`config.mk`:
```
export PLATFORM = ihp-sg13g2
export DESIGN_NAME = bram_port_arbiter
export DESIGN_NICKNAME = d
export VERILOG_FILES = /design/src/rtl/bram_port_arbiter.sv
export SDC_FILE = /design/constraint.sdc
export NUM_CORES = 1
export LEC_CHECK = 0
export BUFFER_PORTS_ARGS = -buffer_cell sg13g2_buf_4
export CAP_MARGIN = 20
export CORE_ASPECT_RATIO = 2
export CORE_MARGIN = 30
export CORE_UTILIZATION = 30
export CTS_CLUSTER_SIZE = 8
export DETAILED_ROUTE_END_ITERATION = 12
export PLACE_DENSITY = 0.8
export SYNTH_ARGS = -nofsm -noshare
export SYNTH_HDL_FRONTEND = slang
export SYNTH_SLANG_ARGS = --single-unit
```
`constraint.sdc`:
```
create_clock -name ACLK -period 0.95 [get_ports ACLK]
set_input_delay 0.19 -clock ACLK [delete_from_list [all_inputs] [get_ports ACLK]]
set_output_delay 0.19 -clock ACLK [all_outputs]
set_load 0.02 [all_outputs]
```
`src/rtl/bram_port_arbiter.sv`:
```
// bram_port_arbiter
// Shares one single-port BRAM between the instruction-fetch port (read-only)
// and the data port (read/write). Arbitration is combinational and round-robin
// on ties, so a grant can be issued every cycle. Each grant pushes a response
// tag into an RD_LAT-deep pipeline. When the tag leaves the pipeline it routes
// BRAM_DOUT back to the port that issued the read. Out-of-range addresses are
// still granted but never write the BRAM; they come back flagged with ERR.
module bram_port_arbiter #(
    parameter int DATA_W      = 32,
    parameter int ADDR_W      = 32,
    parameter int BRAM_DEPTH  = 1024,
    parameter int BRAM_ADDR_W = $clog2(BRAM_DEPTH),
    parameter int RD_LAT      = 1
) (
    input  logic                   ACLK,
    input  logic                   ARESET,

    input  logic                   IF_REQ,
    input  logic [ADDR_W-1:0]      IF_ADDR,
    output logic                   IF_GNT,
    output logic                   IF_RVALID,
    output logic [DATA_W-1:0]      IF_RDATA,
    output logic                   IF_ERR,

    input  logic                   D_REQ,
    input  logic [DATA_W/8-1:0]    D_WE,
    input  logic [ADDR_W-1:0]      D_ADDR,
    input  logic [DATA_W-1:0]      D_WDATA,
    output logic                   D_GNT,
    output logic                   D_RVALID,
    output logic [DATA_W-1:0]      D_RDATA,
    output logic                   D_ERR,

    output logic [DATA_W/8-1:0]    BRAM_WE,
    output logic [BRAM_ADDR_W-1:0] BRAM_ADDR,
    output logic [DATA_W-1:0]      BRAM_DIN,
    input  logic [DATA_W-1:0]      BRAM_DOUT
);

    localparam int WORD_W = ADDR_W - 2;
    localparam logic [WORD_W-1:0] DEPTH_WORDS = WORD_W'(BRAM_DEPTH);

    // Port identifiers, used both for last_gnt and for the tag port field.
    localparam logic [0:0] PORT_IF = 1'b0;
    localparam logic [0:0] PORT_D  = 1'b1;

    logic [0:0]             last_gnt;
    logic                   gnt_if;
    logic                   gnt_d;
    logic                   any_gnt;
    logic                   if_oor;
    logic                   d_oor;
    logic [BRAM_ADDR_W-1:0] if_waddr;
    logic [BRAM_ADDR_W-1:0] d_waddr;
    logic [BRAM_ADDR_W-1:0] addr_hold;
    logic [BRAM_ADDR_W-1:0] bram_addr_c;
    logic [DATA_W/8-1:0]    bram_we_c;

    logic [0:0]             new_port;
    logic                   new_read;
    logic                   new_err;

    logic [RD_LAT-1:0]      tag_valid;
    logic [RD_LAT-1:0]      tag_port;
    logic [RD_LAT-1:0]      tag_read;
    logic [RD_LAT-1:0]      tag_err;

    logic                   rsp_valid;
    logic [0:0]             rsp_port;
    logic                   rsp_read;
    logic                   rsp_err;

    // The byte offset within a word never affects the access.
    logic                   unused_addr_lsbs;
    assign unused_addr_lsbs = ^{IF_ADDR[1:0], D_ADDR[1:0]};

    assign if_oor   = IF_ADDR[ADDR_W-1:2] >= DEPTH_WORDS;
    assign d_oor    = D_ADDR[ADDR_W-1:2] >= DEPTH_WORDS;
    assign if_waddr = IF_ADDR[BRAM_ADDR_W+1:2];
    assign d_waddr  = D_ADDR[BRAM_ADDR_W+1:2];

    // D wins a tie unless it was the last port served, and IF takes every
    // cycle that D does not win. Reset masks both grants.
    assign gnt_d   = !ARESET && D_REQ && (!IF_REQ || (last_gnt == PORT_IF));
    assign gnt_if  = !ARESET && IF_REQ && !gnt_d;
    assign any_gnt = gnt_d || gnt_if;

    assign IF_GNT  = gnt_if;
    assign D_GNT   = gnt_d;

    // Drive the BRAM port from the winner and build the tag for this grant.
    always_comb begin
        bram_addr_c = addr_hold;
        bram_we_c   = '0;
        new_port    = PORT_IF;
        new_read    = 1'b0;
        new_err     = 1'b0;
        if (gnt_d) begin
            bram_addr_c = d_waddr;
            new_port    = PORT_D;
            new_read    = (D_WE == '0);
            new_err     = d_oor;
            if (!d_oor) begin
                bram_we_c = D_WE;
            end
        end else if (gnt_if) begin
            bram_addr_c = if_waddr;
            new_port    = PORT_IF;
            new_read    = 1'b1;
            new_err     = if_oor;
        end
    end

    assign BRAM_ADDR = bram_addr_c;
    assign BRAM_WE   = bram_we_c;
    assign BRAM_DIN  = D_WDATA;

    // Remember the last winner for round-robin and the last address driven so
    // the BRAM address holds steady across idle cycles.
    always_ff @(posedge ACLK) begin
        if (ARESET) begin
            last_gnt  <= PORT_IF;
            addr_hold <= '0;
        end else if (any_gnt) begin
            last_gnt  <= gnt_d ? PORT_D : PORT_IF;
            addr_hold <= bram_addr_c;
        end
    end

    // The response tag pipeline. Its depth equals the BRAM read latency, so the
    // tag at the last stage lines up with BRAM_DOUT for that access.
    always_ff @(posedge ACLK) begin
        if (ARESET) begin
            tag_valid <= '0;
            tag_port  <= '0;
            tag_read  <= '0;
            tag_err   <= '0;
        end else begin
            tag_valid[0] <= any_gnt;
            tag_port[0]  <= new_port[0];
            tag_read[0]  <= new_read;
            tag_err[0]   <= new_err;
            for (int i = 1; i < RD_LAT; i++) begin
                tag_valid[i] <= tag_valid[i-1];
                tag_port[i]  <= tag_port[i-1];
                tag_read[i]  <= tag_read[i-1];
                tag_err[i]   <= tag_err[i-1];
            end
        end
    end

    assign rsp_valid = tag_valid[RD_LAT-1] && !ARESET;
    assign rsp_port  = tag_port[RD_LAT-1];
    assign rsp_read  = tag_read[RD_LAT-1];
    assign rsp_err   = tag_err[RD_LAT-1];

    // Errored reads return zero data instead of whatever the BRAM produced.
    assign IF_RVALID = rsp_valid && (rsp_port == PORT_IF) && rsp_read;
    assign IF_ERR    = rsp_valid && (rsp_port == PORT_IF) && rsp_err;
    assign IF_RDATA  = (IF_RVALID && !rsp_err) ? BRAM_DOUT : '0;

    assign D_RVALID  = rsp_valid && (rsp_port == PORT_D) && rsp_read;
    assign D_ERR     = rsp_valid && (rsp_port == PORT_D) && rsp_err;
    assign D_RDATA   = (D_RVALID && !rsp_err) ? BRAM_DOUT : '0;

endmodule

```
**Word-level counts from Yosys, hierarchy flattened**

Cells that the tools add are included.

- $lt $le $gt $ge: 2
- Mux-type cells: 11
- Bitwise operators: 2
- Reductions and logical operators: 20

Operators by type and width:

| operator | number |
|---|---|
| 32-bit two-way mux | 2 |
| 30-bit by 11-bit >= comparator with 1-bit output (second input constant) | 2 |
| 10-bit two-way mux | 2 |
| 1-bit logical AND | 13 |
| 4-bit two-way mux | 2 |
| 1-bit two-way mux | 5 |
| 1-bit zero test | 4 |
| 4-bit zero test | 1 |
| 1-bit logical OR | 2 |
| 1-bit inverter | 2 |

- Register bits after elaboration: 15
- Input port bits: 136
- Output and inout port bits: 116
- Word-level logic and storage cells: 41

**Longest topological paths before layout**

Gate-level depths: netlist (run 1).

- Word-level depth: 7
- Mapped depth: 6
- Depth with buffers taken out: 5

**Worst setup path after synthesis (run 1)**

No wires, ideal clock.

- Path type: register to output
- Start point: register tag_valid
- End point: output D_RDATA[10]
- Arrival: 922 ps
- Required time: 760 ps
- Path slack: -162 ps
- Cell stages (with the launch flop): 6
- Buffers on the path: 1
- Cells stage by stage: dfrbpq_1 nor2b_2 and3_1 nor2b_2 buf_8 and2_1

- Cells in the longest elaborated chain, start to end: 5

Ends and longest elaborated chain:

| element | RTL line | RTL |
|---|---|---|
| start: declaration | 63 | `logic [RD_LAT-1:0] tag_valid;` |
| start signal: indexed assignment | 144 | `tag_valid[i] <= tag_valid[i-1];` |
| 1-bit logical AND | 152 | `assign rsp_valid = tag_valid[RD_LAT-1] && !ARESET;` |
| 1-bit logical AND (2 in series) | 162 | `assign D_RVALID = rsp_valid && (rsp_port == PORT_D) && rsp_read;` |
| via D_RVALID | 30 | `output logic D_RVALID,` |
| 1-bit logical AND | 164 | `assign D_RDATA = (D_RVALID && !rsp_err) ? BRAM_DOUT : '0;` |
| 32-bit two-way mux | 164 |  |
| end: declaration | 31 | `output logic [DATA_W-1:0] D_RDATA,` |

The timed path passes the listed nets, and every way through them passes these cells.

**Final worst setup path (run 1)**

- Start point: register tag_valid
- End point: output D_RDATA[17]

- Cells in the longest elaborated chain, start to end: 5

Ends and longest elaborated chain:

| element | RTL line |
|---|---|
| 1-bit logical AND | 152 |
| 1-bit logical AND (2 in series) | 162 |
| 1-bit logical AND | 164 |
| 32-bit two-way mux | 164 |

Every way passes these cells.

==> metrics.cfg, run 1 <==
[global_routing]
antenna_found_initial=0
grt.total_usage=0.0834
grt_pass1_vias=2317
grt-ovfl-total=0
grt_max_degree=9
grt_pass1_wl_um=20800

[placement]
dp_cells=426
post_dp_cell_area_mm2=0.00567
dp_hpwl_um=12700
place_congestion=0.589
io_buffers=183

[synthesis]
syn_area_mm2=0.00268
muxShareOfSynthArea=0
synth.avg_cell_area_um2=11.7
synth_xor_area_frac=0
synth_comb_area_leader=simple AND/OR/NAND/NOR gates
yosys_most_used_dff=dfrbpq_1
synth_compound_area_frac=0.122
yosys.cell_types.count=22
synth-simple-area-share=0.440
yosysWarnings=1
synth-seq-cells=15
ys_seq_area_frac=0.274
syn_inst=229

[final_layout]
final_nets=591
instances_no_fill=454
n_fill_cell=320
fin_area_mm2=0.00708
syn_to_final_growth_pct=164
drive_gt1_frac=0.707
diodes=0

[floorplanning]
coreArea_mm2=0.00876
die_y_um=194
die_w_um=127
io_pins=252
die-area_mm2=0.0246
num_tap_cells=0
num_rows=35
start_util=0.306

[detailed_routing]
drt_pre_antenna_iters=4
wirelength_um=15800
routed_via_density=5.23
vias=2373
drt_drc_violations_left=0
drtIter0Drc=192
routedWlPerCell_um=34.7
drtAntennaViolNets=0

[clock_tree]
cts.clk_slew.worst_paths_ps=40
hold_buffers=0
clk_latency_ps=190
cts_sinks=15
cts-root-buf=buf_4
tritoncts=done
cts-buffers-inserted=5
cts_buffer_depth=2
htree_levels=2

[critical_path]
crit_buf_inv=3
critPathTopFamily=simple AND/OR/NAND/NOR gates
startpoint_type=flip-flop
cp_max_fo=8
critPathArrivalTime_ps=1140
critPathKind=flip-flop to output pin
crit_chain=nor2b_2, and3_2, nor2b_2, buf_8, buf_16, and2_2, buf_8
crit_slowest_cell=dfrbpq_1
end_kind=output pin
cpPeakStageDelay_ps=170
cp.required_ps=760

[pwr]
p_seq_frac=0.474
power.switching_uw=427
switching_share=0.218
pwr-share-clk=0.176
power_mw=1.96
power_leakage_nw=230
p_int_mw=1.53
p_comb_frac=0.350
powerDensity_mw_per_mm2=277
ir_drop_v=0.00765

[timing]
fmax_ghz=0.753
whs_ps=227
slew_violations=0
fin_skew_ps=2.68
period_share=1.40
setup_ws_ps=-378
drv_fanout=0
worst_slew_pin_slew_ps=171
max_slew_margin=0.932
hold_viol_final=0
rsz0062_at_grt=yes
min_period_ps=1330
setup_viol=88
tns_ps=-25670

[outcome]
violations=negative setup slack
status=finished with violations

[job]
drv_cap=0

[hold_path]
hold_class=input pin to flip-flop

[worst paths after layout]
kind	slack [ps]	start	cells past startpoint	to
worst max-delay path	-380	tag_valid	7	D_RDATA[17]
worst min-delay path	230	IF_ADDR[6]	3	addr_hold[4]
worst max register to register	-20	last_gnt	8	addr_hold[9]
worst min register to register	320	addr_hold[1]	2	addr_hold[1]
[cells by family after synthesis]
family | after synthesis
AO/OA/AOI/OAI | 34
buffers and inverters | 46
flip-flops | 15
other | 1
AND/OR/NAND/NOR | 133
[layout by cell type, fill, tap and decap left out, drive strengths merged]
cell,instances
and3,2
a22oi,10
nand3,2
nor2b,4
nand2b,2
or4,1
tiehi,15
nor2,12
inv,4
dfrbpq,15
and2,68
or2,1
nor3,3
buf,253
o21ai,23
nor4,10
a21oi,1
nand2,28
[cell type report]
| type | instances | area (um^2) | area share |
|---|---|---|---|
| tie cells | 15 | 109 | 0.0154 |
| clock inverters | 1 | 5.44 | 0.000769 |
| multi-input cells | 167 | 1760 | 0.248 |
| inverters | 3 | 23.6 | 0.00333 |
| repair buffers | 248 | 4370 | 0.618 |
| flip-flops and latches | 15 | 737 | 0.104 |
| clock buffers | 5 | 72.6 | 0.0103 |
[stage by stage]
step | setup WS (ps) | utilization
finish | -378 | 0.808
global route | -436 | 0.808
CTS | -357 | 0.791
detailed placement | -249 | 0.647
global placement | -217 | 0.647
floorplan | -121 | -
[sequential cells by signal, summed over array words and instances (netlist names)]
signal and flops:
addr_hold 10, last_gnt 1, rsp_err 1, rsp_port 1, rsp_read 1, tag_valid 1
[cells in the mapped netlist, types with 3 or more instances]
| library cell | count | area, um^2 |
|---|---|---|
| buf_1 | 35 | 254 |
| buf_8 | 6 | 142 |
| and2_1 | 68 | 617 |
| inv_1 | 3 | 16.3 |
| dfrbpq_1 | 15 | 735 |
| nor2_1 | 12 | 87.1 |
| o21ai_1 | 23 | 209 |
| nand2_1 | 28 | 203 |
| a22oi_1 | 10 | 108 |
| nor4_1 | 10 | 109 |
[worst min-delay path, delay by kind of cell]
| kind | cells | cell delay (ps) |
|---|---|---|
| and+or+nand+nor | 1 | 50 |
| AOI/OAI and AO/OA | 1 | 70 |
| buffers and inverters | 1 | 60 |
[per-layer routing]
layer   track usage  vias up  routed length, um
Metal5            0        -                  0
Metal4      0.00269        0                748
Metal3        0.119       89               6360
Metal2        0.225     1109               8660
Metal1            -     1175                  -
[power groups by stage]
stage,logic (mW),registers [mW],clock network [mW]
after floorplan,0.229,0.928,0
after global placement,0.533,0.931,0
after detailed placement,0.544,0.934,0
after CTS,0.643,0.927,0.345
after global routing,0.729,0.932,0.375
final,0.686,0.929,0.346
[repair_timing]
item                                    CTS  global route
endpoints found under the setup margin   84            92
setup buffers                            29            14
gates cloned                              0             0
resized for setup                       118            22
pin swaps                                50            32
Power figures use the tool's default switching activity.
==> run 2: changes to the inputs <==
--- a/config.mk
+++ b/config.mk
@@ -9,10 +9,11 @@
 export CAP_MARGIN = 20
 export CORE_ASPECT_RATIO = 2
 export CORE_MARGIN = 30
-export CORE_UTILIZATION = 30
+export CORE_UTILIZATION = 33
 export CTS_CLUSTER_SIZE = 8
 export DETAILED_ROUTE_END_ITERATION = 12
-export PLACE_DENSITY = 0.8
+export PLACE_DENSITY = 0.83
+export SLEW_MARGIN = 0
 export SYNTH_ARGS = -nofsm -noshare
 export SYNTH_HDL_FRONTEND = slang
 export SYNTH_SLANG_ARGS = --single-unit
==> constraint.sdc (replaced) <==
create_clock -name ACLK -period 1.4 [get_ports ACLK]
set_input_delay 0.28 -clock ACLK [delete_from_list [all_inputs] [get_ports ACLK]]
set_output_delay 0.28 -clock ACLK [all_outputs]
set_load 0.02 [all_outputs]
==> metrics.cfg, run 2 (synthesized netlist as in run 1, its figures left out) <==
[outcome]
status=finished with violations
violations=negative setup slack

[placement]
dp_hpwl_um=12200  ; -4.1%
io_buffers=183  ; unchanged
place_congestion=0.637  ; +8.3%
post_dp_cell_area_mm2=0.00532  ; -6.2%

[global_routing]
antenna_found_initial=0  ; unchanged
grt_pass1_vias=2073  ; -11%
grt_max_degree=9  ; unchanged
grt_pass1_wl_um=18500  ; -11%
grt.total_usage=0.0770  ; -0.00636
grt-ovfl-total=0  ; unchanged

[critical_path]
r2r_cells=7  ; -1
critPathKind=flip-flop to output pin
cp.required_ps=1120  ; +360 ps
startpoint_type=flip-flop
end_kind=output pin
rrSetupSlack_ps=390  ; +410 ps
regToRegStartpoint=last_gnt
critPathArrivalTime_ps=1160  ; +20 ps
cp_max_fo=8  ; unchanged
timing.rr.end=addr_hold[9]

[pwr]
powerDensity_mw_per_mm2=209  ; -24%
p_comb_frac=0.294  ; -0.056
power.switching_uw=257  ; -40%
power_leakage_nw=203  ; -12%
p_seq_frac=0.512  ; +0.038
switching_share=0.210  ; -0.00814
ir_drop_v=0.00368  ; -52%
pwr-share-clk=0.194  ; +0.018
p_int_uw=969  ; -37%

[final_layout]
largest_reg_flops=10  ; unchanged
post-route-util=0.742  ; -0.0664
syn_to_final_growth_pct=119
largest_register=addr_hold
drive_gt1_frac=0.495  ; -0.212
fin_area_mm2=0.00586  ; -17%
diodes=0  ; unchanged
final_common_cell=buf_4
final_nets=565  ; -4.4%
n_fill_cell=370  ; +16%
final_cell_mix=buf_4 (160), and2_1 (67), buf_8 (34)

[clock_tree]
cts.clk_slew.worst_paths_ps=40  ; about the same
cts-buffers-inserted=5  ; unchanged
cts_sinks=15  ; unchanged
cts_buffer_depth=2  ; unchanged
clk_latency_ps=180  ; about the same
tritoncts=done
htree_levels=2  ; unchanged
cts-root-buf=buf_4

[detailed_routing]
routed_via_density=5.01  ; -4.2%
drt_pre_antenna_iters=4  ; unchanged
drt_drc_violations_left=0  ; unchanged
drtAntennaViolNets=0  ; unchanged
vias=2144  ; -9.7%
routedWlPerCell_um=32.8  ; -5.5%
wirelength_um=14100  ; -11%
drtIter0Drc=109  ; -43%

[hold_path]
hold_path_startpoint=ARESET
hold_depth=2  ; -1
hold_class=input pin to flip-flop
hold_path_end=last_gnt

[floorplanning]
num_tap_cells=0  ; unchanged
die_y_um=187  ; -3.2%
num_rows=33  ; -5.7%
die-area_mm2=0.0232  ; -5.6%
die_w_um=124  ; -2.5%
start_util=0.339  ; +0.0333
io_pins=252  ; unchanged
coreArea_mm2=0.00790  ; -9.8%

[timing]
slew_violations=0  ; unchanged
fmax_ghz=0.693
setup_viol=23  ; -74%
period_share=1.03
worst_slew_pin_slew_ps=282  ; +111 ps
setup_ws_ps=-42.1  ; +336 ps
drv_fanout=0  ; unchanged
rsz0062_at_grt=yes
fin_skew_ps=3.59  ; +0.917 ps
whs_ps=239  ; +11.4 ps
max_slew_margin=0.887  ; -0.0443
hold_viol_final=0  ; unchanged
min_period_ps=1440

[job]
drv_cap=0  ; unchanged

[run 2: critical path, stage by stage, from the launching register on]
cell and delay [ps]:
dfrbpq_1 180, nor2b_2 120, and3_1 140, nor2b_2 160, buf_8 120, buf_16 70
and2_1 110, buf_8 90
[run 2: metal layers]
layer	global-route usage	vias to the layer above	part of all wire	wire, um
Metal5	0	-	0	0
Metal4	0.000784	0	0.015	209
Metal3	0.139	48	0.50	7010
Metal2	0.171	981	0.49	6830
Metal1	-	1115	-	-
[run 2: final cells by class]
cell class                 instances  area, um^2  area share
inverter                           3        16.3     0.00279
timing repair buffer             222        3380       0.577
clock buffer                       5        72.6      0.0124
sequential                        15         735       0.125
tie                               15         109      0.0186
clock inverter                     1        5.44    0.000929
multi-input combinational        167        1540       0.263
[run 2: stage by stage]
step	setup slack [ps]	std cells	total power, mW	setup TNS [ps]
4_1_cts	-33.0	424	1.23	-659
2_1_floorplan	126	243	0.782	0
5_1_grt	-113	428	1.28	-4280
3_3_place_gp	7.44	412	0.975	0
3_5_place_dp	-17.3	412	0.983	-60.2
6_report	-42.1	428	1.23	-436
[run 2: worst max-delay path by stage]
| stage | startpoint | to | slack, ps | depth (start not counted) |
|---|---|---|---|---|
| finish | tag_valid | D_RDATA[28] | -40 | 7 |
| floorplan | ARESET | D_RDATA[10] | 130 | 5 |
| CTS | tag_valid | D_RDATA[15] | -30 | 7 |
| global route | tag_valid | D_RDATA[28] | -110 | 7 |
| global placement | ARESET | IF_RDATA[16] | 7 | 8 |
| detailed placement | ARESET | IF_RDATA[14] | -20 | 8 |
[run 2: what timing repair did]
item                       4_1_cts  5_1_grt
hold buffers                     0        0
setup buffers                    6        4
setup endpoints to repair       32       73
hold endpoints to repair         0        0
gates resized for setup         22       21
pin swaps                       19       15
[run 2: power groups by stage]
stage | Combinational, mW | Sequential [mW] | Clock [mW]
floorplan | 0.152 | 0.630 | 0
global placement | 0.343 | 0.633 | 0
detailed placement | 0.349 | 0.634 | 0
CTS | 0.354 | 0.629 | 0.244
global route | 0.384 | 0.631 | 0.262
finish | 0.360 | 0.628 | 0.238
==> run 3: changes to the inputs <==
--- a/config.mk
+++ b/config.mk
@@ -12,7 +12,7 @@
 export CORE_UTILIZATION = 33
 export CTS_CLUSTER_SIZE = 8
 export DETAILED_ROUTE_END_ITERATION = 12
-export PLACE_DENSITY = 0.83
+export PLACE_DENSITY = 0.95
 export SLEW_MARGIN = 0
 export SYNTH_ARGS = -nofsm -noshare
 export SYNTH_HDL_FRONTEND = slang
==> metrics.cfg, run 3 (synthesized netlist as in run 1, its figures left out) <==
[floorplanning]
die_y_um=187  ; unchanged
die-area_mm2=0.0232  ; unchanged
coreArea_mm2=0.00790  ; unchanged
die_w_um=124  ; unchanged
io_pins=252  ; unchanged
num_tap_cells=0  ; unchanged
num_rows=33  ; unchanged
start_util=0.339  ; unchanged

[timing]
period_share=1.04  ; +0.00757
setup_viol=58  ; +150%
hold_viol_final=0  ; unchanged
rsz0062_at_grt=yes
setup_ws_ps=-52.6  ; -10.6 ps
drv_fanout=0  ; unchanged
whs_ps=243  ; +4.04 ps
worst_slew_pin_slew_ps=172  ; -110 ps
max_slew_margin=0.931  ; +0.0439
min_period_ps=1450  ; +10.6 ps
fin_skew_ps=2.97  ; -0.628 ps
slew_violations=0  ; unchanged
fmax_ghz=0.688  ; -0.73%

[critical_path]
cp_max_fo=8  ; unchanged
crit_top_cell=buf_8
timing.rr.end=addr_hold[7]
cpPeakStageDelay_ps=190  ; about the same
regToRegStartpoint=last_gnt
crit_path_end=D_RDATA[7]
cp.required_ps=1120  ; about the same
end_kind=output pin
critPathKind=flip-flop to output pin
r2r_cells=7  ; unchanged
crit_chain=nor2b_2, and3_1, nor2b_2, buf_8, buf_8, and2_1, buf_8
crit_slowest_cell=dfrbpq_1
critPathArrivalTime_ps=1170  ; about the same
rrSetupSlack_ps=350  ; -40 ps
startpoint_type=flip-flop
cp-startpoint=tag_valid

[final_layout]
post-route-util=0.771  ; +0.0294
instances_no_fill=419  ; -2.1%
diodes=0  ; unchanged
drive_gt1_frac=0.539  ; +0.0441
largest_reg_flops=10  ; unchanged
fin_area_mm2=0.00609  ; +4.0%
n_fill_cell=300  ; -19%
final_cell_mix=buf_4 (127), buf_8 (70), and2_1 (54)
final_common_cell=buf_4
final_nets=556  ; -1.6%
syn_to_final_growth_pct=128
largest_register=addr_hold

[detailed_routing]
routed_via_density=5.30  ; +5.7%
drtAntennaViolNets=0  ; unchanged
drtIter0Drc=129  ; +18%
vias=2219  ; +3.5%
drt_drc_violations_left=0  ; unchanged
drt_pre_antenna_iters=4  ; unchanged
wirelength_um=15600  ; +11%
routedWlPerCell_um=37.2  ; +13%

[clock_tree]
cts-buffers-inserted=5  ; unchanged
cts-root-buf=buf_4
hold_buffers=0  ; unchanged
clk_latency_ps=180  ; about the same
cts_buffer_depth=2  ; unchanged
cts.clk_slew.worst_paths_ps=30  ; about the same
cts_sinks=15  ; unchanged
tritoncts=done
htree_levels=2  ; unchanged

[outcome]
status=finished with violations
violations=negative setup slack

[global_routing]
grt.total_usage=0.0838  ; +0.00683
grt-ovfl-total=0  ; unchanged
grt_pass1_wl_um=20200  ; +8.8%
antenna_found_initial=0  ; unchanged
grt_pass1_vias=2263  ; +9.2%
grt_max_degree=9  ; unchanged

[hold_path]
hold_class=input pin to flip-flop
hold_depth=2  ; unchanged

[placement]
post_dp_cell_area_mm2=0.00520  ; -2.1%
place_congestion=0.640  ; +0.39%
dp_cells=406  ; -1.5%
io_buffers=183  ; unchanged
dp_hpwl_um=12400  ; +1.9%

[pwr]
ir_drop_v=0.0126  ; +240%
power_mw=1.24  ; +0.75%
powerDensity_mw_per_mm2=203  ; -3.1%
power_leakage_nw=213  ; +4.8%

[job]
drv_cap=0  ; unchanged

==> run 3: cell count changes in the layout (fill, tap and decap cells not counted), sizes merged <==
cell / delta
buf: -9
==> run 3: what timing repair did <==
| item | 4_1_cts | 5_1_grt |
|---|---|---|
| setup endpoints to repair | 49 | 76 |
| pin swaps | 24 | 38 |
| setup buffers | 7 | 2 |
| gates resized for setup | 40 | 55 |
==> run 3: cell type report <==
type,instances,area (um^2),area share
inverter,3,16.3,0.00268
clock buffer,5,72.6,0.0119
tie,15,109,0.0179
timing repair buffer,213,3590,0.589
clock inverter,1,5.44,0.000893
sequential,15,735,0.121
multi-input combinational,167,1570,0.257
==> run 3: critical path, delay by kind of cell, from the launching register on <==
kind | cells | cell delay, ps
AND/OR/NAND/NOR | 4 | 520
flip-flops | 1 | 190
buffers and inverters | 3 | 280
==> run 3: worst min-delay path by stage <==
stage               startpoint  endpoint
floorplan             last_gnt  last_gnt
global placement      last_gnt  last_gnt
detailed placement    last_gnt  last_gnt
CTS                     ARESET  last_gnt
global route            ARESET  last_gnt
finish                  ARESET  last_gnt
==> run 3: layer usage <==
layer	GRT usage	routed length, um	vias to the layer above
Metal1	-	-	1103
Metal2	0.185	7490	1050
Metal3	0.151	7690	64
Metal4	0.00216	416	2
Metal5	0	3	-
==> run 3: power by group <==
group          switching (mW)  internal (mW)  total (mW)
Clock                  0.0990          0.133       0.232
Combinational           0.148          0.226       0.374
Sequential             0.0136          0.616       0.629
Total                   0.261          0.974        1.24
==> run 3: per-stage QoR <==
stage	TNS, ps	setup WS [ps]
final	-1540	-52.6
after detailed placement	-363	-31.0
after global routing	-4820	-109
after CTS	-139	-13.0
after global placement	-154	-11.7
after floorplan	0	126
